### config.mk
export PLATFORM = asap7
export DESIGN_NAME = apb_master_arbiter_flat
export DESIGN_NICKNAME = d
export VERILOG_FILES = /design/src/rtl/apb_master_arbiter_pkg.sv /design/src/rtl/apb_master_arbiter_if.sv /design/src/rtl/apb_master_arbiter_rr_arbiter.sv /design/src/rtl/apb_master_arbiter.sv /design/src/flat_wrapper.sv
export SDC_FILE = /design/constraint.sdc
export NUM_CORES = 1
export LEC_CHECK = 0
export BUFFER_PORTS_ARGS = -buffer_cell BUFx2_ASAP7_75t_R
export CAP_MARGIN = 0
export CORE_ASPECT_RATIO = 0.8
export CORE_MARGIN = 1
export CORE_UTILIZATION = 44
export CORNER = TC
export DETAILED_ROUTE_END_ITERATION = 10
export HOLD_SLACK_MARGIN = 8.0
export MAX_ROUTING_LAYER = M5
export PLACE_DENSITY_LB_ADDON = 0.15
export SYNTH_ARGS = -nofsm -noshare
export SYNTH_HDL_FRONTEND = slang
export SYNTH_SLANG_ARGS = --single-unit
export TNS_END_PERCENT = 10
### constraint.sdc
# times in ps, capacitances in fF
create_clock -name PCLK -period 255 [get_ports PCLK]
set_clock_uncertainty 5 [all_clocks]
set_input_delay 38.25 -clock PCLK [delete_from_list [all_inputs] [get_ports PCLK]]
set_output_delay 38.25 -clock PCLK [all_outputs]
set_load 0.5 [all_outputs]
### src/rtl/apb_master_arbiter_pkg.sv
// apb_master_arbiter_pkg: FSM states, APB phase encoding and width helper
package apb_master_arbiter_pkg;
  typedef enum logic [1:0] {IDLE, SETUP, ACCESS, RESP} state_e;
  // Phase bits are {PSELx, PENABLE}
  typedef enum logic [1:0] {PH_IDLE = 2'b00, PH_SETUP = 2'b10, PH_ACCESS = 2'b11} apb_phase_e;
  function automatic int clog2(input int n);
    int r;
    r = 0;
    for (int v = n - 1; v > 0; v = v >> 1) r++;
    return (r < 1) ? 1 : r;
  endfunction
endpackage

### src/rtl/apb_master_arbiter_if.sv
// apb_master_arbiter_if: requester, response and APB completer signals
interface apb_master_arbiter_if #(
  parameter int NREQ   = 4,
  parameter int DWIDTH = 32,
  parameter int AWIDTH = 5
);
  logic [NREQ-1:0]        req_valid;
  logic [NREQ-1:0]        req_write;
  logic [NREQ*AWIDTH-1:0] req_addr;
  logic [NREQ*DWIDTH-1:0] req_wdata;
  logic [NREQ-1:0]        req_ready;
  logic [NREQ-1:0]        rsp_valid;
  logic [DWIDTH-1:0]      rsp_rdata;
  logic                   rsp_err;
  logic                   PSELx;
  logic                   PENABLE;
  logic [AWIDTH-1:0]      PADDR;
  logic                   PWRITE;
  logic [DWIDTH-1:0]      PWDATA;
  logic [DWIDTH-1:0]      PRDATA;
  logic                   PREADY;
  logic                   PSLVERR;
  modport master (
    input  req_valid, req_write, req_addr, req_wdata, PRDATA, PREADY, PSLVERR,
    output req_ready, rsp_valid, rsp_rdata, rsp_err, PSELx, PENABLE, PADDR, PWRITE, PWDATA
  );
  modport slave (
    output req_valid, req_write, req_addr, req_wdata, PRDATA, PREADY, PSLVERR,
    input  req_ready, rsp_valid, rsp_rdata, rsp_err, PSELx, PENABLE, PADDR, PWRITE, PWDATA
  );
endinterface

### src/rtl/apb_master_arbiter_rr_arbiter.sv
// rr_arbiter: one-hot grant to the first request at or above ptr, wrapping
module rr_arbiter #(
  parameter int NREQ = 4,
  parameter int PW   = 2
) (
  input  logic [NREQ-1:0] req_i,
  input  logic [PW-1:0]   ptr_i,
  output logic [NREQ-1:0] gnt_o
);
  logic [NREQ-1:0] rot, low;
  // Rotate so ptr sits at bit 0, isolate the lowest set bit, rotate back
  assign rot   = NREQ'({req_i, req_i} >> ptr_i);
  assign low   = rot & (-rot);
  assign gnt_o = NREQ'(({low, low} << ptr_i) >> NREQ);
endmodule

### src/rtl/apb_master_arbiter.sv
// apb_master_arbiter: round-robin share of one APB completer with PREADY timeout
module apb_master_arbiter
  import apb_master_arbiter_pkg::*;
#(
  parameter int NREQ    = 4,
  parameter int DWIDTH  = 32,
  parameter int AWIDTH  = 5,
  parameter int TIMEOUT = 16
) (
  input logic PCLK,
  input logic PRESETn,
  apb_master_arbiter_if.master bus
);
  localparam int PW = clog2(NREQ);
  localparam int CW = clog2(TIMEOUT + 1);
  state_e            state_q;
  apb_phase_e        phase_q;
  logic [PW-1:0]     owner_q, owner_d, rr_q;
  logic [AWIDTH-1:0] addr_q, addr_d;
  logic              write_q, write_d;
  logic [DWIDTH-1:0] wdata_q, wdata_d, rdata_q;
  logic              err_q;
  logic [CW-1:0]     cnt_q;
  logic [NREQ-1:0]   gnt, rdy_q, rsp_q;

  rr_arbiter #(.NREQ(NREQ), .PW(PW)) u_rr (.req_i(bus.req_valid), .ptr_i(rr_q), .gnt_o(gnt));

  always_comb begin
    owner_d = '0;
    addr_d  = '0;
    write_d = 1'b0;
    wdata_d = '0;
    for (int i = 0; i < NREQ; i++)
      if (gnt[i]) begin
        owner_d = PW'(i);
        addr_d  = bus.req_addr[i*AWIDTH +: AWIDTH];
        write_d = bus.req_write[i];
        wdata_d = bus.req_wdata[i*DWIDTH +: DWIDTH];
      end
  end

  // The IDLE cycle showing req_ready is the accept cycle; arbitration is skipped there
  always_ff @(posedge PCLK or negedge PRESETn)
    if (!PRESETn) begin
      state_q <= IDLE;
      phase_q <= PH_IDLE;
      owner_q <= '0;
      rr_q    <= '0;
      addr_q  <= '0;
      write_q <= 1'b0;
      wdata_q <= '0;
      rdata_q <= '0;
      err_q   <= 1'b0;
      cnt_q   <= '0;
      rdy_q   <= '0;
      rsp_q   <= '0;
    end else begin
      rdy_q <= '0;
      rsp_q <= '0;
      case (state_q)
        IDLE:
          if (rdy_q != '0) begin
            phase_q <= PH_SETUP;
            state_q <= SETUP;
          end else if (|bus.req_valid) begin
            rdy_q   <= gnt;
            owner_q <= owner_d;
            addr_q  <= addr_d;
            write_q <= write_d;
            wdata_q <= wdata_d;
          end
        SETUP: begin
          phase_q <= PH_ACCESS;
          cnt_q   <= CW'(1);
          state_q <= ACCESS;
        end
        ACCESS:
          if (bus.PREADY || cnt_q == CW'(TIMEOUT)) begin
            phase_q <= PH_IDLE;
            state_q <= RESP;
            rsp_q   <= NREQ'(1) << owner_q;
            err_q   <= bus.PREADY ? bus.PSLVERR : 1'b1;
            rdata_q <= (bus.PREADY && !write_q) ? bus.PRDATA : '0;
          end else cnt_q <= cnt_q + CW'(1);
        RESP: begin
          rr_q    <= (owner_q == PW'(NREQ - 1)) ? '0 : owner_q + PW'(1);
          rdata_q <= '0;
          err_q   <= 1'b0;
          state_q <= IDLE;
        end
        default: state_q <= IDLE;
      endcase
    end

  assign bus.req_ready = rdy_q;
  assign bus.rsp_valid = rsp_q;
  assign bus.rsp_rdata = rdata_q;
  assign bus.rsp_err   = err_q;
  assign bus.PSELx     = phase_q[1];
  assign bus.PENABLE   = phase_q[0];
  assign bus.PADDR     = addr_q;
  assign bus.PWRITE    = write_q;
  assign bus.PWDATA    = wdata_q;
endmodule
### src/flat_wrapper.sv
// flat-port wrapper written by rule: the top's interface ports become plain ports
module apb_master_arbiter_flat import apb_master_arbiter_pkg::*;
#(
  parameter int NREQ    = 4,
  parameter int DWIDTH  = 32,
  parameter int AWIDTH  = 5,
  parameter int TIMEOUT = 16
)
  (PCLK, PRESETn, bus_req_valid, bus_req_write, bus_req_addr, bus_req_wdata, bus_PRDATA, bus_PREADY, bus_PSLVERR, bus_req_ready, bus_rsp_valid, bus_rsp_rdata, bus_rsp_err, bus_PSELx, bus_PENABLE, bus_PADDR, bus_PWRITE, bus_PWDATA);
  apb_master_arbiter_if #(.NREQ(NREQ), .DWIDTH(DWIDTH), .AWIDTH(AWIDTH)) bus_i ();
  input logic PCLK;
  input logic PRESETn;
  input wire logic [$bits(bus_i.req_valid)-1:0] bus_req_valid;
  input wire logic [$bits(bus_i.req_write)-1:0] bus_req_write;
  input wire logic [$bits(bus_i.req_addr)-1:0] bus_req_addr;
  input wire logic [$bits(bus_i.req_wdata)-1:0] bus_req_wdata;
  input wire logic [$bits(bus_i.PRDATA)-1:0] bus_PRDATA;
  input wire logic [$bits(bus_i.PREADY)-1:0] bus_PREADY;
  input wire logic [$bits(bus_i.PSLVERR)-1:0] bus_PSLVERR;
  output wire logic [$bits(bus_i.req_ready)-1:0] bus_req_ready;
  output wire logic [$bits(bus_i.rsp_valid)-1:0] bus_rsp_valid;
  output wire logic [$bits(bus_i.rsp_rdata)-1:0] bus_rsp_rdata;
  output wire logic [$bits(bus_i.rsp_err)-1:0] bus_rsp_err;
  output wire logic [$bits(bus_i.PSELx)-1:0] bus_PSELx;
  output wire logic [$bits(bus_i.PENABLE)-1:0] bus_PENABLE;
  output wire logic [$bits(bus_i.PADDR)-1:0] bus_PADDR;
  output wire logic [$bits(bus_i.PWRITE)-1:0] bus_PWRITE;
  output wire logic [$bits(bus_i.PWDATA)-1:0] bus_PWDATA;
  assign bus_i.req_valid = bus_req_valid;
  assign bus_i.req_write = bus_req_write;
  assign bus_i.req_addr = bus_req_addr;
  assign bus_i.req_wdata = bus_req_wdata;
  assign bus_i.PRDATA = bus_PRDATA;
  assign bus_i.PREADY = bus_PREADY;
  assign bus_i.PSLVERR = bus_PSLVERR;
  assign bus_req_ready = bus_i.req_ready;
  assign bus_rsp_valid = bus_i.rsp_valid;
  assign bus_rsp_rdata = bus_i.rsp_rdata;
  assign bus_rsp_err = bus_i.rsp_err;
  assign bus_PSELx = bus_i.PSELx;
  assign bus_PENABLE = bus_i.PENABLE;
  assign bus_PADDR = bus_i.PADDR;
  assign bus_PWRITE = bus_i.PWRITE;
  assign bus_PWDATA = bus_i.PWDATA;
  apb_master_arbiter #(.NREQ(NREQ), .DWIDTH(DWIDTH), .AWIDTH(AWIDTH), .TIMEOUT(TIMEOUT)) u_core (.PCLK(PCLK), .PRESETn(PRESETn), .bus(bus_i));
endmodule
* After elaboration in Yosys (flattened, before gate mapping) *
Index checks and enable logic that the tools add are counted.

storage, ports and cells
  logic and storage cells = 77
  output and inout port bits = 81
  flip-flop bits (word level) = 92

operators by class
  eq/ne operators = 8
  shift-type cells = 3
  $add $sub $neg = 3
  mux-type cells = 35
  bitwise operators = 2
  reduce and logical (&&, ||, !) cells = 14

operators with widths
  operator                                                number
  2-to-1 mux 32 bit                                       6
  one-hot mux 32 bit (2 select lines)                     1
  2-to-1 mux 5 bit                                        5
  2-to-1 mux 4 bit                                        5
  2-to-1 mux 2 bit                                        7
  one-hot mux 5 bit (2 select lines)                      1
  one-hot mux 2 bit (4 select lines)                      1
  << shifter 8 x 2 -> 8 bit                               1
  right shift 8 x 2 -> 4 bit                              1
  2-to-1 mux 1 bit                                        7
  equality test 2 bit (second input constant)             3
  one-hot mux 2 bit (3 select lines)                      1
  AND reduction 2 bit                                     3
  AND reduction 3 bit                                     2
  adder 5 x 1 -> 5 bit (second input constant)            1
  equality test 5 bit (second input constant)             1
  AND 4 bit                                               1
  inequality test 2 x 1 -> 1 bit (second input constant)  2
  negator 4 bit                                           1
  nonzero test 2 bit                                      2
  nonzero test 4 bit                                      1
  OR reduction 4 bit                                      1
  << shifter 1 x 2 -> 4 bit (first input constant)        1
  nonzero test 3 bit                                      1
  other kinds (9)                                         9

* Depth between registers and ports, before layout *
Gate-level depths: netlist of run 1.

  depth after elaboration = 8
  mapped depth = 8

* Hierarchy *
Synthesis of run 1 repeated with hierarchy kept, for this count alone.

unflattened totals
  cell total of the unflattened synthesis = 686
  area total of the unflattened synthesis = 86.095 um^2

by module, submodules not included
  module              area an instance (um^2)  instances  cells an instance
  apb_master_arbiter  84.170                   1          667
  rr_arbiter          1.925                    1          19

* Worst setup path after synthesis of run 1 *
Ideal clock, no wire load.

  path kind = register to register
  start = register u_core.rr_q[1]
  end = register u_core.wdata_q[25] (netlist: u_core.bus.PWDATA[25])
  required time = 231.2 ps
  period minus slack after synthesis = 265.4 ps
  data arrival time = 241.6 ps
  setup slack = -10.4 ps
  path buffers = 2
  cell stages (with the launch flop) = 8
  cell sequence = DFFASRHQNx1 -> BUFx6f -> AND2x4 -> OA21x2 -> AOI211x1 -> BUFx6f -> AO222x2 -> OA22x2

on the way
  longest elaborated chain between the ends = 8

ends and longest elaborated chain
  item                            line                                 RTL
  from (decl)                     apb_master_arbiter.sv:18             logic [PW-1:0] owner_q, owner_d, rr_q;
  from (signal assigned)          apb_master_arbiter.sv:86             rr_q <= (owner_q == PW'(NREQ - 1)) ? '0 : owner_q + PW'(1);
  right shift 8 x 2 -> 4 bit      apb_master_arbiter_rr_arbiter.sv:12  assign rot = NREQ'({req_i, req_i} >> ptr_i);
  negator 4 bit                   apb_master_arbiter_rr_arbiter.sv:13  assign low = rot & (-rot);
  AND 4 bit                       apb_master_arbiter_rr_arbiter.sv:13
  << shifter 8 x 2 -> 8 bit *     apb_master_arbiter_rr_arbiter.sv:14  assign gnt_o = NREQ'(({low, low} << ptr_i) >> NREQ);
  2-to-1 mux 32 bit (3 in a row)  apb_master_arbiter.sv:34             if (gnt[i]) begin
  2-to-1 mux 32 bit *             apb_master_arbiter.sv:34
  to (signal assigned)            apb_master_arbiter.sv:70             wdata_q <= wdata_d;
  to (decl)                       apb_master_arbiter.sv:21             logic [DWIDTH-1:0] wdata_q, wdata_d, rdata_q;

Every way passes the cells marked *; elsewhere a longest branch is shown, timed or not.
A chain may end at the register's enable or synchronous reset.

* Worst setup path after layout of run 1 *
  start = register u_core.rr_q[1]
  end = register u_core.wdata_q[22] (netlist: u_core.bus.PWDATA[22])

Same word-level chain as after synthesis.

==> results of run 1 <==
per-layer routing:
layer,vias up,wire [um]
M1,2600,-
M4,173,313
M5,0,186
M6,0,0
M7,-,0
M3,692,1040
M2,3759,722
worst max-delay path: stages, from the launching register on:
cell and delay, ps:
DFFASRHQNx1_ASAP7_75t_R 62, BUFx6f_ASAP7_75t_R 24, AND2x4_ASAP7_75t_R 20, OA21x2_ASAP7_75t_R 21
AOI211x1_ASAP7_75t_R 12, BUFx6f_ASAP7_75t_R 26, BUFx12f_ASAP7_75t_R 21, AO222x2_ASAP7_75t_R 43
OA22x2_ASAP7_75t_R 27
where the power goes:
part           leakage [nW]  switching (W)  total [W]  internal (W)
combinational          64.5       0.000638    0.00142      0.000781
clock                  2.19       0.000150   0.000259      0.000109
sequential             15.3      0.0000701   0.000727      0.000657
total                  82.0       0.000858    0.00240       0.00155
final cells by class:
class                           instances  area [sq um]
Fill cell                             801          52.5
Timing Repair Buffer                  419          32.9
Sequential cell                        92          34.9
Multi-Input combinational cell        257          29.6
Clock inverter                          4         0.365
Inverter                               93          4.13
Tap cell                               84          2.45
Clock buffer                           12          1.40
Tie cell                               92          4.02
stage by stage:
step	worst slack [ps]	instance area, sq um
floorplan	-7.44	76.3
global placement	-23.5	99.3
detailed placement	-25.9	99.3
CTS	-14.6	107
global route	-18.6	110
finish	-13.3	110
sequential cells by signal (all words and copies together), names as in the netlist:
register,flops
u_core.bus.PADDR,5
u_core.bus.PWDATA,32
u_core.bus.PWRITE,1
u_core.bus.req_ready,4
u_core.bus.rsp_err,1
u_core.bus.rsp_rdata,32
u_core.bus.rsp_valid,4
u_core.cnt_q,5
u_core.owner_q,2
u_core.phase_q,2
u_core.rr_q,2
u_core.state_q,2
repair_timing:
action	4_1_cts	5_1_grt
setup endpoints to repair	39	52
resized for setup	2	13
cloned	3	3
pin swaps	1	2
endpoints found under the hold margin	91	23
setup buffers	2	2
hold buffers	74	24
kinds of logic (layout without fill, tap and decap cells):
family          count (synthesis)  in the layout
simple gates                   69             69
flops                          92             92
xor+xnor                        2              2
other cells                     1             92
buf+inv                       132            528
compound gates                186            186
synth_stat cells, types with 2 or more instances:
cell and count:
XOR2x2_ASAP7_75t_R 2, OAI21x1_ASAP7_75t_R 5, NAND2x1_ASAP7_75t_R 6, OA22x2_ASAP7_75t_R 38, AOI211x1_ASAP7_75t_R 2, AO21x1_ASAP7_75t_R 79
AOI21x1_ASAP7_75t_R 3, INVx1_ASAP7_75t_R 92, AND2x2_ASAP7_75t_R 3, BUFx2_ASAP7_75t_R 26, OR3x1_ASAP7_75t_R 5, OR2x2_ASAP7_75t_R 3
AO32x1_ASAP7_75t_R 5, OA21x2_ASAP7_75t_R 12, AND3x1_ASAP7_75t_R 40, BUFx3_ASAP7_75t_R 4, AO222x2_ASAP7_75t_R 38, BUFx6f_ASAP7_75t_R 8
NOR2x1_ASAP7_75t_R 3, OR4x1_ASAP7_75t_R 3, DFFASRHQNx1_ASAP7_75t_R 92
final timing paths:
path | from | slack, ps | end
max | u_core.rr_q[1] | -13 | u_core.bus.PWDATA[22]
min | bus_req_wdata[63] | 12 | u_core.bus.PWDATA[31]
max reg2reg | u_core.rr_q[1] | -13 | u_core.bus.PWDATA[22]
min reg2reg | u_core.bus.rsp_rdata[15] | 64 | u_core.bus.rsp_rdata[15]
max in group asynchronous | PRESETn | 184 | u_core.bus.PWDATA[6]
min in group asynchronous | PRESETn | 18 | u_core.state_q[0]
==> insert_results.sql, run 1 <==
INSERT INTO impl_metrics (metric_group, metric, value, unit) VALUES
('yosys', 'complex_gate_fraction_of_the_synthesized_area', '31.6', '%'),
('placement', 'portBuffers', '272', ''),
('sta', 'worst_slack', '-13.3', 'ps'),
('sta', 'timing.final.crit_period', '268', 'ps'),
('yosys', 'syn-cell-area', '72.3', 'sq um'),
('clock_network', 'htree_num_levels', '3', ''),
('floorplan', 'initial_utilization', '44.6', '%'),
('grt', 'grt_util_all_layers', '15.4', '%'),
('sta', 'final_hold_viol_count', '0', ''),
('grt', 'grt.m4_usage', '4.75', '%'),
('floorplan', 'floorplan.die.height', '13.5', 'um'),
('route', 'post-route-drc-count', '0', ''),
('yosys', 'instance_count_of_the_mapped_netlist', '482', ''),
('yosys', 'synth.ff_latch_count', '92', ''),
('route', 'antenna_left', '0', ''),
('yosys', 'yosys_warning_total', '1', ''),
('finish', 'top_library_cells_by_usage_in_the_layout_fill_and_taps_aside', 'BUFx2_ASAP7_75t_R, INVx1_ASAP7_75t_R, DFFASRHQNx1_ASAP7_75t_R, TIEHIx1_ASAP7_75t_R, AO21x1_ASAP7_75t_R', ''),
('route', 'via_per_inst', '6.86', ''),
('clock_network', 'worst_setup_hold_path_clk_slew', '29', 'ps'),
('route', 'wirelength_per_cell', '2.15', 'um'),
('yosys', 'synth-simple-area-share', '8.87', '%'),
('yosys', 'synth_largest_type_area_fraction', '48.2', '%'),
('yosys', 'synth_ff_type', 'DFFASRHQNx1_ASAP7_75t_R', ''),
('route', '1st_iter_drt_viols', '157', ''),
('run_status', 'failed_checks', 'negative setup slack', ''),
('sta', 'total_negative_setup_slack', '-446', 'ps'),
('placement', 'gp_congestion', '0.627', ''),
('critical_path', 'worst-path-max-fanout', '13', ''),
('yosys', 'sequential_share_of_the_synthesized_area', '48.2', '%'),
('clock_network', 'clock_tree_from_tritoncts', 'built', ''),
('yosys', 'synth.lib_cells_used.distinct', '34', ''),
('yosys', 'synth-adder-area-share', '0', '%'),
('sta', 'setup_viol', '38', ''),
('yosys', 'postSynth.asyncResetShare', '100', '%'),
('finish', 'finalCoreUtilization', '67.6', '%'),
('route', 'detailedRoute.firstPassIterationCount', '4', ''),
('clock_network', 'tritoncts.num_buffers', '9', ''),
('yosys', 'yosys.area_share.xor_xnor', '0.443', '%'),
('finish', 'syn_to_final_growth', '51.7', '%'),
('floorplan', 'fp.dieArea', '220', 'sq um'),
('floorplan', 'io-pin-count', '273', ''),
('yosys', 'synth.area.top_cells', 'DFFASRHQNx1_ASAP7_75t_R, AO21x1_ASAP7_75t_R, AO222x2_ASAP7_75t_R, OA22x2_ASAP7_75t_R, INVx1_ASAP7_75t_R', ''),
('clock_network', 'clockRootBuffer', 'BUFx4_ASAP7_75t_R', ''),
('yosys', 'avg_synthesized_cell_area', '0.150', 'sq um'),
('power', 'vdd_ir_drop_max', '0.00779', 'V'),
('floorplan', 'floorplan.rows', '42', ''),
('floorplan', 'coreArea', '162', 'sq um'),
('power', 'cellPowerDensity', '21900', 'nW/um^2'),
('grt', 'gr-usage-m3', '22.6', '%'),
('placement', 'dp_cells', '929', ''),
('sta', 'slew_of_the_pin_with_the_lowest_slew_margin', '94.3', 'ps'),
('grt', 'm2_usage_grt', '25.6', '%'),
('sta', 'worst_slew_margin_rel', '70.5', '%'),
('grt', 'busiest_layer', 'M2', ''),
('yosys', 'synth_comb_area_leader', 'compound AO/OA/AOI/OAI gates', ''),
('critical_path', 'worstPathRequired', '312', 'ps'),
('sta', 'min_period_over_period', '105', '%'),
('power', 'power.total', '0.00240', 'W'),
('route', 'wirelength_routed', '2260', 'um'),
('route', 'vias', '7224', ''),
('run_status', 'run_status', 'finished, violations left', ''),
('floorplan', 'die_width', '16.3', 'um'),
('grt', 'first_pass_grt_wire_length', '3350', 'um'),
('critical_path', 'cp-start-kind', 'flip-flop', ''),
('finish', 'layout_commonest_cell', 'BUFx2_ASAP7_75t_R', ''),
('critical_path', 'path_class', 'flip-flop to flip-flop', ''),
('hold_path', 'instance_count_along_the_most_critical_hold_path', '3', ''),
('yosys', 'yosys.area.top_type', 'DFFASRHQNx1_ASAP7_75t_R', ''),
('finish', 'nets', '1156', ''),
('power', 'p_leak', '82.0', 'nW'),
('finish', 'layout_cell_share_with_drive_strength_beyond_1', '55.5', '%');
(Power assumes the default switching activity.)
==> run 2, diff against run 1 <==
==> constraint.sdc (replaced) <==
# times in ps, capacitances in fF
create_clock -name PCLK -period 255 [get_ports PCLK]
set_clock_uncertainty 5 [all_clocks]
set_input_delay 12.75 -clock PCLK [delete_from_list [all_inputs] [get_ports PCLK]]
set_output_delay 12.75 -clock PCLK [all_outputs]
set_load 0.5 [all_outputs]
==> run 2 against run 1 <==
  * Setup slack got worse by 9.2 ps
  * Utilization increased by 14 points
  * Count of clock-buffer cells in the layout decreased by 3
  * Non-clock buffer count increased by 318
  * Sequential cell count unchanged
  * Die area unchanged
  * First-iteration DRC count increased by 45%
  * The run still ends with negative setup slack unresolved
  * Combinational power increased by 11%
  * Critical path depth unchanged
  * Worst hold slack improved by 2.0 ps
  * Via count increased by 28%
  * Critical endpoint is now u_core.bus.PWDATA[4]
  * Cell area increased by 21%
==> insert_results.sql, run 2 (same netlist as run 1, synthesis figures left out) <==
INSERT INTO impl_metrics (metric_group, metric, value, unit) VALUES
('run_status', 'run_status', 'finished, violations left', ''),
('run_status', 'failed_checks', 'negative setup slack', ''),
('grt', 'grt_util_all_layers', '17.1', '%'),
('critical_path', 'end_kind', 'flip-flop', ''),
('sta', 'rsz_0062_raised_after_global_routing', 'yes', ''),
('critical_path', 'critical-path-top-cell-by-count', 'BUFx6f_ASAP7_75t_R', ''),
('floorplan', 'io-pin-count', '273', ''),
('floorplan', 'die_width', '16.3', 'um'),
('route', 'antenna_left', '0', ''),
('clock_network', 'htree_num_levels', '3', ''),
('sta', 'drv_slew', '0', ''),
('clock_network', 'clockRootBuffer', 'BUFx4_ASAP7_75t_R', ''),
('sta', 'timing.final.crit_period', '278', 'ps'),
('critical_path', 'cp-start-kind', 'flip-flop', ''),
('floorplan', 'coreArea', '162', 'sq um'),
('route', 'wl_m2', '809', 'um'),
('route', 'vias', '9253', ''),
('finish', 'fillers', '642', ''),
('sta', 'min_period_over_period', '109', '%'),
('route', 'wirelength_per_cell', '2.33', 'um'),
('clock_network', 'clock_tree_from_tritoncts', 'built', ''),
('grt', 'first_pass_grt_wire_length', '3690', 'um'),
('sta', 'worst_slew_margin_rel', '32.2', '%'),
('critical_path', 'worstPathCellList', 'BUFx6f, AND2x4, OA21x2, AOI211x1, BUFx6f, BUFx4f, AO222x2, OA22x2', ''),
('power', 'p_leak', '103', 'nW'),
('route', 'dr_wl_m4', '426', 'um'),
('clock_network', 'tritoncts.num_buffers', '9', ''),
('route', 'maxUsedRoutingLayer', 'M5', ''),
('route', 'm3_routed_wirelength', '1650', 'um'),
('finish', 'syn_to_final_growth', '83.3', '%'),
('placement', 'place_ws', '-11.6', 'ps'),
('hold_path', 'worst_hold_path_type', 'input port to flip-flop', ''),
('route', 'post-route-drc-count', '0', ''),
('finish', 'top_library_cells_by_usage_in_the_layout_fill_and_taps_aside', 'BUFx2_ASAP7_75t_R, DFFASRHQNx1_ASAP7_75t_R, TIEHIx1_ASAP7_75t_R, INVx1_ASAP7_75t_R, AO21x1_ASAP7_75t_R', ''),
('critical_path', 'worst-path-max-fanout', '6', ''),
('route', 'detailedRoute.firstPassIterationCount', '4', ''),
('finish', 'post-route-cell-area', '133', 'sq um'),
('grt', 'grt_max_degree', '48', ''),
('route', 'via_per_inst', '6.75', ''),
('grt', 'grt_overflow', '0', ''),
('route', '1st_iter_drt_viols', '228', ''),
('sta', 'worst_slack', '-22.5', 'ps'),
('route', 'wirelength_routed', '3200', 'um'),
('critical_path', 'worstPathRequired', '315', 'ps'),
('placement', 'portBuffers', '272', ''),
('flow_run', 'maxCapViolations', '0', ''),
('sta', 'fmaxAchievable', '3600', 'MHz'),
('floorplan', 'floorplan.rows', '42', ''),
('finish', 'nets', '1474', ''),
('critical_path', 'crit_buf_inv', '3', ''),
('critical_path', 'cpLargestDelayFamily', 'compound AO/OA/AOI/OAI gates', ''),
('placement', 'dpl.hpwl', '1650', 'um'),
('clock_network', 'clock_tree_buffer_depth', '2', ''),
('finish', 'n_antenna_cell', '0', ''),
('critical_path', 'crit_slowest_cell', 'DFFASRHQNx1_ASAP7_75t_R', ''),
('sta', 'setup_viol', '39', ''),
('placement', 'gp_congestion', '0.631', ''),
('sta', 'final_hold_viol_count', '0', ''),
('finish', 'finalCoreUtilization', '81.7', '%'),
('critical_path', 'crit_arrival', '337', 'ps'),
('floorplan', 'fp.dieArea', '220', 'sq um'),
('floorplan', 'initial_utilization', '44.6', '%'),
('clock_network', 'cts.sinks', '92', ''),
('critical_path', 'path_class', 'flip-flop to flip-flop', ''),
('clock_network', 'worst_setup_hold_path_clk_slew', '30', 'ps'),
('sta', 'slew_of_the_pin_with_the_lowest_slew_margin', '217', 'ps'),
('power', 'cellPowerDensity', '19200', 'nW/um^2'),
('clock_network', 'worst_skew_pair.late_latency', '67', 'ps'),
('placement', 'placed_area', '99.3', 'sq um'),
('power', 'vdd_ir_drop_max', '0.00816', 'V'),
('finish', 'layout_cell_share_with_drive_strength_beyond_1', '66.7', '%'),
('finish', 'layout_commonest_cell', 'BUFx2_ASAP7_75t_R', ''),
('critical_path', 'timing.critical_path.slowest_cell_delay', '63', 'ps'),
('floorplan', 'floorplan.die.height', '13.5', 'um'),
('grt', 'first_global_vias', '7725', '');
run 2: cell type report:
| class | instances | area, sq um | area share, % |
|---|---|---|---|
| timing repair buffer | 737 | 55.8 | 42.1 |
| sequential | 92 | 34.9 | 26.3 |
| clock inverter | 7 | 0.627 | 0.473 |
| multi-input combinational | 257 | 29.7 | 22.4 |
| inverter | 93 | 4.16 | 3.13 |
| tie | 92 | 4.02 | 3.03 |
| tap | 84 | 2.45 | 1.85 |
| clock buffer | 9 | 0.919 | 0.693 |
run 2: worst paths after layout:
path	startpoint	to	slack (ps)	cells past startpoint
min	bus_PREADY	u_core.cnt_q[4]	14	5
max	u_core.rr_q[1]	u_core.bus.PWDATA[4]	-23	8
max in group asynchronous	PRESETn	u_core.bus.rsp_valid[1]	123	7
min reg2reg	u_core.bus.rsp_rdata[5]	u_core.bus.rsp_rdata[5]	64	2
max reg2reg	u_core.rr_q[1]	u_core.bus.PWDATA[4]	-23	8
min in group asynchronous	PRESETn	u_core.bus.PWDATA[12]	18	6
run 2: where the power goes:
part	total, W	internal, W	switching (W)
clock network	0.000239	0.0000782	0.000161
logic	0.00158	0.000852	0.000725
registers	0.000736	0.000657	0.0000795
total	0.00255	0.00159	0.000966
run 2: tightest hold or removal path: stages:
cell and delay (ps):
BUFx2_ASAP7_75t_R 13, BUFx2_ASAP7_75t_R 25, OR5x1_ASAP7_75t_R 27, OAI21x1_ASAP7_75t_R 7, AO32x1_ASAP7_75t_R 19
run 2: layer usage:
metal	global-route usage, %	vias up
M7	-	-
M6	-	0
M5	5.55	0
M4	6.38	286
M3	26.7	1044
M2	25.7	4687
M1	-	3236
run 2: per-stage QoR:
stage | std cells | total power, W | hold WS, ps | TNS [ps]
4_1_cts | 1148 | 0.00241 | -15.4 | -449
6_report | 1371 | 0.00255 | 13.7 | -695
2_1_floorplan | 573 | 0.00169 | -13.4 | -367
3_3_place_gp | 930 | 0.00208 | 32.1 | -310
3_5_place_dp | 930 | 0.00209 | 31.3 | -368
5_1_grt | 1371 | 0.00262 | 12.5 | -899
run 2: timing repair:
action                                  in CTS  in global routing
hold endpoints to repair                   168                 71
cloned                                       6                  0
hold buffers                               192                223
pin swaps                                    8                  2
endpoints found under the setup margin      41                 71
gates resized for setup                      8                  8
setup buffers                                4                  0
